**src/rtl/lsu_pkg.sv**
```systemverilog
// lsu_pkg: shared types and default widths for the ktc32 load/store unit.
package lsu_pkg;

    localparam int unsigned DEF_ADDR_W = 16;
    localparam int unsigned DEF_DATA_W = 32;

    typedef enum logic [1:0] {
        SZ_BYTE = 2'b00,
        SZ_HALF = 2'b01,
        SZ_WORD = 2'b10,
        SZ_RSVD = 2'b11
    } size_e;

    typedef enum logic [1:0] {
        IDLE  = 2'b00,
        ST_HI = 2'b01,
        RESP  = 2'b10
    } state_e;

endpackage

```
**src/rtl/lsu_load_ext.sv**
```systemverilog
// lsu_load_ext: selects the byte/halfword/word from the RAM read data and
// sign- or zero-extends it to the full core data width.
module lsu_load_ext
    import lsu_pkg::*;
#(
    parameter int unsigned DATA_W = DEF_DATA_W
) (
    input  logic [DATA_W-1:0] data,
    input  logic [1:0]        size,
    input  logic              sgn,
    output logic [DATA_W-1:0] ext
);

    // Extension by access size; reserved size yields zero
    always_comb begin
        ext = '0;
        case (size_e'(size))
            SZ_BYTE: ext = {{(DATA_W-8){sgn & data[7]}}, data[7:0]};
            SZ_HALF: ext = {{(DATA_W-16){sgn & data[15]}}, data[15:0]};
            SZ_WORD: ext = data;
            default: ext = '0;
        endcase
    end

endmodule

```
**src/rtl/lsu.sv**
```systemverilog
// lsu: load/store unit in front of the byte-addressed data RAM.
// Word stores are split into two halfword writes (low half in IDLE, high half
// in ST_HI); byte stores merge with the neighbouring RAM byte.
// Optional feature: define LSU_MISALIGN_TRAP_EN to reject misaligned
// halfword/word accesses with resp_err instead of performing them.
module lsu
    import lsu_pkg::*;
#(
    parameter int unsigned ADDR_W = DEF_ADDR_W,
    parameter int unsigned DATA_W = DEF_DATA_W
) (
    input  logic                clk,
    input  logic                rst,
    input  logic                req_valid,
    output logic                req_ready,
    input  logic                req_we,
    input  logic [1:0]          req_size,
    input  logic                req_signed,
    input  logic [ADDR_W-1:0]   req_addr,
    input  logic [DATA_W-1:0]   req_wdata,
    output logic                resp_valid,
    output logic [DATA_W-1:0]   resp_rdata,
    output logic                resp_err,
    output logic                ram_we,
    output logic [ADDR_W-1:0]   ram_addr,
    output logic [DATA_W/2-1:0] ram_wd,
    input  logic [DATA_W-1:0]   ram_data
);

    localparam int unsigned HALF_W = DATA_W / 2;

    state_e              state;
    state_e              state_nx;
    size_e               req_sz;
    logic                accept;
    logic                misalign;
    logic                reject;
    logic [ADDR_W-1:0]   addr_q;
    logic [HALF_W-1:0]   wdata_hi_q;
    logic [DATA_W-1:0]   rdata_q;
    logic                err_q;
    logic [DATA_W-1:0]   load_val;

    assign req_sz    = size_e'(req_size);
    assign req_ready = (state == IDLE) && !rst;
    assign accept    = req_valid && req_ready;

`ifdef LSU_MISALIGN_TRAP_EN
    assign misalign = ((req_sz == SZ_HALF) && req_addr[0]) ||
                      ((req_sz == SZ_WORD) && (req_addr[1:0] != 2'b00));
`else
    assign misalign = 1'b0;
`endif

    assign reject = (req_sz == SZ_RSVD) || misalign;

    lsu_load_ext #(
        .DATA_W (DATA_W)
    ) u_load_ext (
        .data (ram_data),
        .size (req_size),
        .sgn  (req_signed),
        .ext  (load_val)
    );

    assign resp_valid = (state == RESP) && !rst;
    assign resp_rdata = rdata_q;
    assign resp_err   = err_q;

    // Next state and RAM port drive; reset overrides any write in flight
    always_comb begin
        state_nx = state;
        ram_we   = 1'b0;
        ram_addr = addr_q;
        ram_wd   = '0;
        case (state)
            IDLE: begin
                ram_addr = req_addr;
                if (req_sz == SZ_BYTE)
                    ram_wd = {ram_data[HALF_W-1:8], req_wdata[7:0]};
                else
                    ram_wd = req_wdata[HALF_W-1:0];
                if (accept) begin
                    ram_we = req_we && !reject;
                    if (req_we && !reject && (req_sz == SZ_WORD))
                        state_nx = ST_HI;
                    else
                        state_nx = RESP;
                end
            end
            ST_HI: begin
                ram_addr = addr_q + ADDR_W'(2);
                ram_wd   = wdata_hi_q;
                ram_we   = 1'b1;
                state_nx = RESP;
            end
            RESP: begin
                state_nx = IDLE;
            end
            default: begin
                state_nx = IDLE;
            end
        endcase
        if (rst)
            ram_we = 1'b0;
    end

    // State register and request capture at the accept edge
    always_ff @(posedge clk) begin
        if (rst) begin
            state      <= IDLE;
            addr_q     <= '0;
            wdata_hi_q <= '0;
            rdata_q    <= '0;
            err_q      <= 1'b0;
        end else begin
            state <= state_nx;
            if (accept) begin
                addr_q     <= req_addr;
                wdata_hi_q <= req_wdata[DATA_W-1:HALF_W];
                err_q      <= reject;
                rdata_q    <= (req_we || reject) ? '0 : load_val;
            end
        end
    end

endmodule

```
**config.mk**
```make
export PLATFORM = ihp-sg13g2
export DESIGN_NAME = lsu
export DESIGN_NICKNAME = d
export VERILOG_FILES = /design/src/rtl/lsu_pkg.sv /design/src/rtl/lsu_load_ext.sv /design/src/rtl/lsu.sv
export SDC_FILE = /design/constraint.sdc
export NUM_CORES = 1
export LEC_CHECK = 0
export BUFFER_PORTS_ARGS = -buffer_cell sg13g2_buf_1
export CORE_MARGIN = 20
export CORE_UTILIZATION = 25
export DETAILED_ROUTE_END_ITERATION = 7
export GPL_ROUTABILITY_DRIVEN = 0
export PLACE_DENSITY = 0.5
export SYNTH_ARGS = -nofsm -noshare
export SYNTH_HDL_FRONTEND = slang
export SYNTH_SLANG_ARGS = --single-unit
```
**constraint.sdc**
```tcl
create_clock -name clk -period 1.1 [get_ports clk]
set_clock_uncertainty 0.2 [all_clocks]
set_input_delay 0.055 -clock clk [delete_from_list [all_inputs] [get_ports clk]]
set_output_delay 0.055 -clock clk [all_outputs]
set_load 0.02 [all_outputs]
```
# ---- Word level (Yosys, flattened, before mapping)
# Cells that the tools add are included.
dict set report totals {
  word_cells 35
  ff_bits 67
  in_bits 87
  out_inout_bits 68
}
dict set report classes {
  muxes 11
  n_bitwise 2
  n_addsub 1
  reduce_logical 10
  n_eq_ne 6
}
# op count
set op_table {}
lappend op_table {{case mux 32 bit (3 select lines)} 1}
lappend op_table {{case mux 16 bit (2 select lines)} 2}
lappend op_table {{two-way mux 32 bit} 1}
lappend op_table {{adder 16 x 2 -> 16 bit, second input constant} 1}
lappend op_table {{two-way mux 16 bit} 1}
lappend op_table {{== test 2 bit, second input constant} 3}
lappend op_table {{logical AND 1 bit} 5}
lappend op_table {{== test 2 x 1 -> 1 bit, second input constant} 2}
lappend op_table {{logical NOT 2 bit} 2}
lappend op_table {{two-way mux 2 bit} 2}
lappend op_table {{case mux 2 bit (2 select lines)} 1}
lappend op_table {{bitwise AND 1 bit} 2}
lappend op_table {{logical NOT 1 bit} 2}
lappend op_table {{two-way mux 1 bit} 2}
lappend op_table {{inequality test 2 bit, second input constant} 1}
lappend op_table {{case mux 1 bit (2 select lines)} 1}
lappend op_table {{logical OR 1 bit} 1}

# ---- Depth between registers and ports, before layout
# Gate-level depths: netlist of run 1.
dict set report logic_depth {
  depth_word 7
  ltp_mapped 7
  mapped_depth_nobuf 4
}

# ---- By module
# Synthesis of run 1 repeated with hierarchy kept, for this count alone.
dict set report unflattened {
  hier_cells 523
  hier_area_um2 7594.8
}
# mod area_each_um2 cells_each seq_area_each_um2 n_inst
set modules_own_cells {}
lappend modules_own_cells {lsu 7008.8 470 3282.2 1}
lappend modules_own_cells {lsu_load_ext 586.1 53 0.0 1}

# ---- Worst setup path after synthesis of run 1
# OpenSTA, ideal clock, no wires.
dict set report synth_timing {
  kind {flip-flop to output port}
  from {register addr_q[5]}
  to {output ram_addr[13]}
  n_path_buf 1
  path_slack_ns -0.202
  required_time_ns 0.845
  arrival_time_ns 1.047
  stages_incl_launch_ff 6
  cell_sequence {dfrbpq_1 buf_16 nand4_1 nor2_2 nand4_1 a221oi_1}
}
dict set report synth_between {
  elab_chain_len 2
}
# item line_no
set synth_lines {}
lappend synth_lines {{start: declaration} lsu.sv:38} ;# logic [ADDR_W-1:0] addr_q;
lappend synth_lines {{start signal: assignment} lsu.sv:119} ;# addr_q <= req_addr;
lappend synth_lines {{adder 16 x 2 -> 16 bit} lsu.sv:92} ;# ram_addr = addr_q + ADDR_W'(2);
lappend synth_lines {{case mux 16 bit (2 select lines)} lsu.sv:76} ;# case (state)
lappend synth_lines {{end: declaration} lsu.sv:25} ;# output logic [ADDR_W-1:0] ram_addr,
# No other way between the ends.

# ---- Worst setup path after layout of run 1
dict set report layout_timing {
  from {register addr_q[6]}
  to {output ram_addr[13]}
}
# Same word-level chain as after synthesis.

==> results of run 1 <==
-- cell usage in the layout (no fill, tap or decap), types with 3 or more instances in the layout --
cell,instances
buf_1,175
nand2_2,81
dlygate4sd3_1,71
tiehi,67
dfrbpq_1,62
o21ai_1,57
buf_2,48
buf_16,45
buf_8,42
nand2b_1,40
a21oi_2,33
a21oi_1,27
nand2_1,25
and2_1,20
nand3_1,18
inv_1,18
a22oi_1,13
nor2_1,11
mux2_1,10
nor3_2,8
a21o_1,7
nand4_1,6
nor2_2,6
a221oi_1,5
dfrbpq_2,5
nor4_2,3
or3_1,3
buf_4,3
-- per-layer routing --
metal   vias up  track usage (%)
Metal1     2557                -
Metal2     2147             18.3
Metal3      105             10.1
Metal4        0            0.238
Metal5        -                0
-- worst max-delay path by stage --
stage	from	endpoint	slack (ps)	depth (start not counted)
detailed placement	addr_q[7]$_SDFFE_PP0P_	ram_addr[13]	-150	6
finish	addr_q[6]$_SDFFE_PP0P_	ram_addr[13]	-430	6
CTS	addr_q[12]$_SDFFE_PP0P_	ram_addr[15]	-460	5
global placement	state[0]$_SDFFE_PP0P_	ram_addr[6]	-140	6
floorplan	addr_q[5]$_SDFFE_PP0P_	ram_addr[13]	-170	5
global route	addr_q[6]$_SDFFE_PP0P_	ram_addr[15]	-570	6
-- critical path: stages, from the launching register on --
cell,delay [ps]
dfrbpq_2,190
nand4_1,120
buf_4,120
nor2_2,90
nand4_1,110
a221oi_1,190
buf_2,150
-- cells by family (layout without fill, tap and decap cells) --
| logic type | count (synthesis) | count (layout) | share of synthesized area (%) |
|---|---|---|---|
| AOI/OAI and AO/OA | 142 | 142 | 18.6 |
| xor gates and xnor gates | 1 | 1 | 0.197 |
| buffers and inverters | 58 | 404 | 7.18 |
| DFF | 67 | 67 | 44.5 |
| muxes | 10 | 10 | 2.46 |
| other | 1 | 67 | 0.0984 |
| and+or+nand+nor | 235 | 235 | 26.9 |
-- cell type report --
cell class / count / area [µm²]
fill: 1667 / 14500
timing repair buffer: 367 / 5190
multi-input combinational: 388 / 4120
sequential: 67 / 3290
clock buffer: 17 / 749
tie: 67 / 486
clock inverter: 13 / 70.8
inverter: 7 / 63.5
-- timing repair --
| item | 4_1_cts | 5_1_grt |
|---|---|---|
| setup buffers | 17 | 15 |
| endpoints found under the setup margin | 93 | 101 |
| pin swaps | 32 | 41 |
| resized for setup | 186 | 98 |
| hold buffers | 71 | 0 |
| hold endpoints to repair | 67 | 0 |
-- power breakdown --
group          internal, W  switching [W]
Sequential         0.00344      0.0000428
Combinational     0.000769       0.000581
Clock              0.00221       0.000935
Total              0.00641        0.00156
-- flip-flops by register name (all words and copies together) (netlist names) --
name / cells
resp_err: 1
state: 2
resp_rdata: 32
addr_q: 16
wdata_hi_q: 16
-- metrics by stage --
step | std cells | setup slack, ps | TNS, ps
floorplan | 580 | -166 | -5840
global route | 926 | -575 | -27690
detailed placement | 803 | -148 | -5380
CTS | 919 | -463 | -20820
global placement | 803 | -144 | -4410
finish | 926 | -427 | -21420
==> reports/metrics.csv, run 1 <==
stage,metric,value,unit
min_path,Hold Crit Depth,5,
floorplanning,Tap Count,0,
clocking,CTS max path bufs,2,
synth,top-count cell post-synth,nand2_1,
clocking,TritonCTS clock tree,built,
global_routing,Congestion Overflow GR,0,
route,DR WL/cell,25.2,µm
global_routing,GRT Resource Usage Total,6.91,%
synth,sequential area share after synthesis,44.5,%
layout,Area Overhead vs Synth,89.4,%
synth,Post-Syn Area,7380,µm²
placement,I/O Buffers,154,
run_status,status,finished with violations,
setup_path,reg2reg path depth,8,
clocking,clock root cell,buf_8,
floorplanning,Die ar.,44800,µm²
sta,RSZ-0062 raised after global routing,true,
sta,final-report hold violation count,0,
placement,cell area after placement,9830,µm²
power_and_ir_drop,Final Total Pwr,0.00798,W
power_and_ir_drop,Leak,1050,nW
synth,Synth area leaders,"dfrbpq_1 (45%), nand2_1 (10%), a21oi_1 (7.1%), o21ai_1 (7.0%), nand2b_1 (4.9%)",
setup_path,FF-to-FF End,resp_rdata[19]$_SDFFE_PP0P_,
layout,Finished Core Util,49.0,%
min_path,Hold Path Origin,ram_data[15],
sta,setup ws final,-427,ps
clocking,CTS buffer count,17,
setup_path,"Arr. time, crit path",1270,ps
layout,fin nets,1002,
floorplanning,cell row count,44,
flow_run,Max Cap Violations,0,
global_routing,pin count of the biggest net entering global routing,17,
power_and_ir_drop,Max IR drop VDD,7.76,mV
route,Post-Route WL,23300,µm
layout,n_diodes,0,
setup_path,maximum fanout along the worst path,4,
synth,syn avg cell area,14.3,µm²
floorplanning,Initial Util,25.9,%
synth,Netlist cell types,32,
global_routing,first-pass GRT wire length,34800,µm
power_and_ir_drop,PwrDens,571,nW/µm²
setup_path,worst r2r src,state[0]$_SDFFE_PP0P_,
synth,register bit total from synthesis,67,
floorplanning,width of the die,212,µm
sta,minimum clock period after layout,1530,ps
setup_path,Worst EP required,840,ps
synth,dominant cell type by area after synthesis,dfrbpq_1,
floorplanning,core box area,28500,µm²
synth,post-synthesis instance total,514,
route,DRC viols,0,
min_path,Hold Crit Endpoint,resp_rdata[26]$_SDFFE_PP0P_,
route,WL Metal4,663,µm
setup_path,Startpoint Class,flip-flop,
route,DR pass1 iterations,4,
floorplanning,chip height,212,µm
sta,Finish-stage setup viols,101,
sta,max frequency,655,MHz
global_routing,number of global-route vias before repair,5046,
global_routing,antenna violations before repair,0,
floorplanning,io pins,155,
route,vias,4809,
setup_path,CP Capture Type,output port,
clocking,"Reg clk slew, reported paths",30,ps
route,vias per cell,5.19,
synth,"Primary FF master, synth",dfrbpq_1,
run_status,failing checks,"fanout limit, setup timing",
clocking,Clock Sinks,67,
synth,Synth top cells by count,"nand2_1 (106), dfrbpq_1 (67), a21oi_1 (58)",
route,DR WL Metal3,9310,µm
sta,Slew Limit Fails,0,
clocking,later-pin clock latency in the skew report,300,ps
sta,slew margin rel.,91.1,%
min_path,Min-Delay Path Class,in -> reg,
synth,Ys Warns,1,
setup_path,critical path type,reg -> out,
sta,worst slew pin tran,223,ps
route,Final ANT Viol Nets,0,
route,highest metal used,Metal4,
sta,Final period util,139,%
sta,Fin Hold WS,17.9,ps
sta,max-fanout violation count,1,
clocking,H-tree lvl count,4,
setup_path,reg2reg setup slack,-250,ps
synth,post-synth top area share,44.5,%
route,Metal2 WL,13400,µm
route,drt initial violations,167,
placement,hpwl dp,17300,µm
layout,share of cells above drive strength 1,30.3,%
layout,Finished Cell Area,14000,µm²
Note: power is estimated with default switching activity, not from simulation.
==> inputs of run 2 (changes only) <==
PLACE_DENSITY = 0.57   (was 0.5)
==> reports/metrics.csv, run 2 (synthesis results as in run 1) <==
stage,metric,value,unit
sta,Finish-stage setup viols,101,
placement,hpwl dp,16700,µm
setup_path,FF-to-FF End,addr_q[4]$_SDFFE_PP0P_,
global_routing,number of global-route vias before repair,5006,
setup_path,critical path type,reg -> out,
sta,max frequency,638,MHz
clocking,CTS buffer count,17,
floorplanning,cell row count,44,
sta,minimum clock period after layout,1570,ps
setup_path,Top delay family on crit path,buffers and inverters,
route,Final ANT Viol Nets,0,
floorplanning,chip height,212,µm
floorplanning,Die ar.,44800,µm²
clocking,"Reg clk slew, reported paths",30,ps
placement,I/O Buffers,154,
layout,Finished Core Util,50.7,%
floorplanning,core box area,28500,µm²
clocking,H-tree lvl count,4,
sta,Slew Limit Fails,0,
power_and_ir_drop,Max IR drop VDD,14.9,mV
setup_path,worst-path cell chain,"nand3_1, buf_4, buf_8, nor2_2, nand4_1, a221oi_1, buf_2",
layout,share of cells above drive strength 1,32.3,%
clocking,clock root cell,buf_8,
setup_path,reg2reg setup slack,-210,ps
layout,n_diodes,0,
layout,Finished Layout Cells,942,
global_routing,pin count of the biggest net entering global routing,17,
sta,worst slew pin tran,245,ps
route,DR pass1 iterations,4,
min_path,Hold Crit Endpoint,wdata_hi_q[7]$_SDFFE_PP0P_,
route,Metal2 WL,13000,µm
sta,RSZ-0062 raised after global routing,true,
route,vias per cell,5.13,
sta,Final period util,143,%
run_status,status,finished with violations,
floorplanning,io pins,155,
placement,DP Cell Count,807,
setup_path,maximum fanout along the worst path,4,
route,vias,4829,
clocking,Clock Sinks,67,
setup_path,CP Capture Type,output port,
layout,"commonest non-fill, non-tap cell in the layout",buf_1,
setup_path,Crit-path slowest cell,a221oi_1,
route,WL Metal4,763,µm
power_and_ir_drop,Leak,1030,nW
layout,fin nets,1018,
min_path,Min-Delay Path Class,in -> reg,
min_path,Hold Path Origin,rst,
layout,sequential cell area,3290,µm²
layout,Fillers,1629,
global_routing,GRT Resource Usage Total,6.76,%
sta,max-fanout violation count,1,
flow_run,Max Cap Violations,0,
clocking,later-pin clock latency in the skew report,300,ps
sta,final-report hold violation count,0,
layout,Area Overhead vs Synth,95.9,%
route,drt initial violations,245,
global_routing,Congestion Overflow GR,0,
setup_path,Worst EP required,840,ps
power_and_ir_drop,PwrDens,554,nW/µm²
floorplanning,Initial Util,25.9,%
setup_path,"Arr. time, crit path",1310,ps
setup_path,reg2reg path depth,8,
route,Post-Route WL,23500,µm
sta,setup ws final,-468,ps
global_routing,first-pass GRT wire length,34200,µm
layout,most frequent cells in the layout,"buf_1 (182), nand2_2 (88), dlygate4sd3_1 (73)",
setup_path,"slowest stage delay, CP",220,ps
power_and_ir_drop,Final Total Pwr,0.00800,W
floorplanning,width of the die,212,µm
setup_path,critical path buffer and inverter count,3,
clocking,TritonCTS clock tree,built,
floorplanning,Tap Count,0,
global_routing,antenna violations before repair,0,
route,DRC viols,0,
min_path,Hold Crit Depth,5,
layout,max FFs per register,32,
sta,slew margin rel.,90.2,%
setup_path,Startpoint Class,flip-flop,
setup_path,worst r2r src,state[0]$_SDFFE_PP0P_,
route,DR WL/cell,24.9,µm
layout,area of the multi-input gates,4200,µm²
clocking,CTS max path bufs,2,
sta,Fin Hold WS,33.1,ps
run_status,failing checks,"fanout limit, setup timing",
route,DR WL Metal3,9730,µm
run 2: cell type report:
| cell class | count | share of cell area [%] |
|---|---|---|
| Inverter | 7 | 0.502 |
| Clock buffer | 17 | 5.19 |
| Multi-Input combinational cell | 388 | 29.0 |
| Timing Repair Buffer | 383 | 38.6 |
| Clock inverter | 13 | 0.490 |
| Sequential cell | 67 | 22.8 |
| Tie cell | 67 | 3.37 |
run 2: worst max path at each step:
stage	startpoint	to	slack, ps	depth (start not counted)
floorplan	addr_q[5]$_SDFFE_PP0P_	ram_addr[13]	-170	5
global placement	state[0]$_SDFFE_PP0P_	ram_addr[14]	-220	6
detailed placement	state[0]$_SDFFE_PP0P_	ram_addr[14]	-200	6
CTS	addr_q[3]$_SDFFE_PP0P_	ram_addr[14]	-470	7
global route	addr_q[1]$_SDFFE_PP0P_	ram_addr[14]	-550	7
finish	addr_q[1]$_SDFFE_PP0P_	ram_addr[14]	-470	7
run 2: report_power, final:
part           switching (W)  total (W)  internal (W)
logic               0.000595    0.00140      0.000806
registers          0.0000433    0.00348       0.00344
clock network       0.000910    0.00312       0.00221
run 2: timing repair:
item | in CTS | in global routing
endpoints found under the setup margin | 98 | 101
hold buffers | 73 | 0
setup buffers | 22 | 22
hold endpoints to repair | 67 | 0
pin swaps | 49 | 40
resized for setup | 214 | 97
run 2: per-stage QoR:
stage          worst slack [ps]  setup TNS, ps  cell area, µm²
2_1_floorplan              -166          -5840            8320
3_3_place_gp               -218          -7140            9970
3_5_place_dp               -197          -7680            9970
4_1_cts                    -468         -21140           13600
5_1_grt                    -551         -25680           14400
6_report                   -468         -18410           14400
run 2: per-layer routing:
metal	vias up	global-route usage (%)	share of wire (%)
Metal2	2130	17.4	55
Metal4	0	0.0891	3.2
Metal3	112	10.3	41
Metal1	2587	-	-
Metal5	-	0	0
run 2: worst register-to-register path, stage by stage (launching register included):
cell,delay (ps)
dfrbpq_2,200
buf_8,80
nor3_2,120
and2_2,190
buf_16,110
buf_2,110
buf_16,80
nor3_2,30
a21o_1,100
==> inputs of run 3 (changes only) <==
PLACE_DENSITY = 0.56   (was 0.57)
clock period = 1.45 ns   (was 1.1 ns; I/O delays follow)
==> reports/metrics.csv, run 3 (synthesis results as in run 1) <==
stage,metric,value,unit
run_status,status,finished with violations,
run_status,failing checks,"fanout limit, setup timing",
route,DR WL/cell,25.2,µm
route,highest metal used,Metal4,
setup_path,Crit-path slowest cell,a221oi_1,
clocking,CTS max path bufs,2,
power_and_ir_drop,Reg power frac,45.9,%
placement,DP Cell Count,757,
power_and_ir_drop,Final Total Pwr,0.00578,W
min_path,Hold Crit Endpoint,resp_err$_SDFFE_PP0P_,
setup_path,reg2reg setup slack,120,ps
route,DRC viols,0,
route,DR WL Metal3,9630,µm
layout,Finished Cell Area,11700,µm²
clocking,Clock Sinks,67,
route,Post-Route WL,22200,µm
power_and_ir_drop,Gate power share,12.7,%
route,Final ANT Viol Nets,0,
sta,final-report hold violation count,0,
clocking,"Reg clk slew, reported paths",30,ps
floorplanning,Tap Count,0,
layout,share of cells above drive strength 1,15.5,%
sta,max frequency,615,MHz
global_routing,pin count of the biggest net entering global routing,17,
sta,Setup Total Neg Slack,-1040,ps
power_and_ir_drop,Leak,1120,nW
power_and_ir_drop,switching share of power,19.3,%
power_and_ir_drop,Psw,0.00111,W
global_routing,GRT Resource Usage Total,6.60,%
layout,most frequent cells in the layout,"buf_1 (168), nand2_1 (100), dlygate4sd3_1 (71)",
setup_path,worst r2r src,state[1]$_SDFFE_PP0P_,
floorplanning,Die ar.,44800,µm²
floorplanning,Initial Util,25.9,%
sta,RSZ-0062 raised after global routing,true,
power_and_ir_drop,Clock Power Share,41.4,%
floorplanning,cell row count,44,
placement,I/O Buffers,154,
setup_path,CP Capture Type,output port,
sta,worst slew pin tran,348,ps
sta,Final period util,112,%
global_routing,antenna violations before repair,0,
setup_path,"slowest stage delay, CP",200,ps
route,drt initial violations,264,
placement,cell area after placement,9140,µm²
route,vias,4632,
clocking,clock root cell,buf_8,
route,vias per cell,5.27,
floorplanning,chip height,212,µm
layout,fin nets,955,
floorplanning,io pins,155,
floorplanning,core box area,28500,µm²
layout,max FFs per register,32,
global_routing,Congestion Overflow GR,0,
flow_run,Max Cap Violations,0,
min_path,Hold Crit Depth,3,
route,WL Metal4,1210,µm
setup_path,worst-path cell chain,"nand4_1, buf_2, nor2_2, buf_1, nand2_2, a221oi_1, buf_2",
power_and_ir_drop,Max IR drop VDD,6.98,mV
setup_path,maximum fanout along the worst path,5,
route,Metal2 WL,11300,µm
layout,Area Overhead vs Synth,59.2,%
setup_path,critical path type,reg -> out,
layout,Finished Layout Cells,879,
setup_path,reg2reg path depth,6,
min_path,Min-Delay Path Class,in -> reg,
global_routing,first-pass GRT wire length,32900,µm
placement,hpwl dp,16800,µm
setup_path,Worst EP required,1180,ps
layout,n_diodes,0,
setup_path,Startpoint Class,flip-flop,
floorplanning,width of the die,212,µm
sta,max-fanout violation count,1,
layout,Fillers,1814,
power_and_ir_drop,PwrDens,492,nW/µm²
clocking,H-tree lvl count,4,
sta,slew margin rel.,86.1,%
layout,Finished Core Util,41.2,%
min_path,Hold Path Origin,rst,
route,DR pass1 iterations,4,
setup_path,"Arr. time, crit path",1350,ps
clocking,CTS buffer count,17,
clocking,later-pin clock latency in the skew report,300,ps
sta,Finish-stage setup viols,10,
setup_path,CP most frequent cell,buf_2,
clocking,TritonCTS clock tree,built,
sta,minimum clock period after layout,1630,ps
power_and_ir_drop,Int Pwr,0.00466,W
global_routing,number of global-route vias before repair,4731,
sta,Slew Limit Fails,0,
setup_path,FF-to-FF End,resp_rdata[25]$_SDFFE_PP0P_,
layout,"commonest non-fill, non-tap cell in the layout",buf_1,
sta,setup ws final,-176,ps
## run 3: changes by cell type in the layout (fill, tap and decap cells not counted), moves of 7 or more
| cell | before | now |
|---|---|---|
| nand2_1 | 18 | 100 |
| nand2_2 | 88 | 6 |
| a21oi_1 | 17 | 50 |
| a21oi_2 | 43 | 10 |
| buf_8 | 48 | 15 |
| buf_16 | 49 | 17 |
| buf_1 | 182 | 168 |
| buf_2 | 43 | 53 |
| buf_4 | 5 | 12 |
| dfrbpq_1 | 62 | 55 |
| dfrbpq_2 | 5 | 12 |
| nor3_1 | 1 | 8 |
| nor3_2 | 8 | 1 |
## run 3: final cells by class
class,count,area (µm²),share of cell area [%]
Clock buffer,17,749,6.38
Inverter,7,45.4,0.386
Timing Repair Buffer,320,3420,29.2
Clock inverter,13,70.8,0.603
Sequential cell,67,3300,28.1
Multi-Input combinational cell,388,3660,31.2
Tie cell,67,486,4.14
## run 3: what timing repair did
action	in CTS	in global routing
setup buffers	12	13
pin swaps	20	24
hold buffers	72	1
endpoints found under the hold margin	67	1
gates resized for setup	62	56
setup endpoints to repair	32	30
## run 3: worst max-delay path, delay by kind of cell, from the launching register on
kind,cells,cell delay [ps]
DFF,1,190
and+or+nand+nor,3,280
buffers and inverters,3,380
AOI/OAI and AO/OA,1,200
## run 3: per-stage QoR
step	hold slack [ps]	setup slack [ps]
floorplan	-33.1	130
global placement	27.3	85.1
detailed placement	32.3	76.3
CTS	53.7	-167
global route	49.6	-326
finish	26.0	-176
## run 3: worst max-delay path by stage
| stage | startpoint | endpoint | slack [ps] | cells after the start |
|---|---|---|---|---|
| 4_1_cts | addr_q[1]$_SDFFE_PP0P_ | ram_addr[15] | -170 | 7 |
| 3_5_place_dp | addr_q[2]$_SDFFE_PP0P_ | ram_addr[9] | 80 | 6 |
| 2_1_floorplan | addr_q[5]$_SDFFE_PP0P_ | ram_addr[13] | 130 | 5 |
| 6_report | addr_q[7]$_SDFFE_PP0P_ | ram_addr[11] | -180 | 7 |
| 3_3_place_gp | addr_q[2]$_SDFFE_PP0P_ | ram_addr[9] | 90 | 6 |
| 5_1_grt | addr_q[6]$_SDFFE_PP0P_ | ram_addr[11] | -330 | 7 |
## run 3: power groups by stage
stage               registers [W]  clock network [W]  logic [W]
global placement          0.00266                  0   0.000547
CTS                       0.00265            0.00245   0.000700
finish                    0.00265            0.00239   0.000735
floorplan                 0.00266                  0   0.000335
global route              0.00265            0.00254   0.000807
detailed placement        0.00266                  0   0.000547
## run 3: layer usage
metal	vias up	GRT usage (%)
Metal5	-	0
Metal4	0	0.505
Metal3	141	10.6
Metal2	2036	15.9
Metal1	2455	-
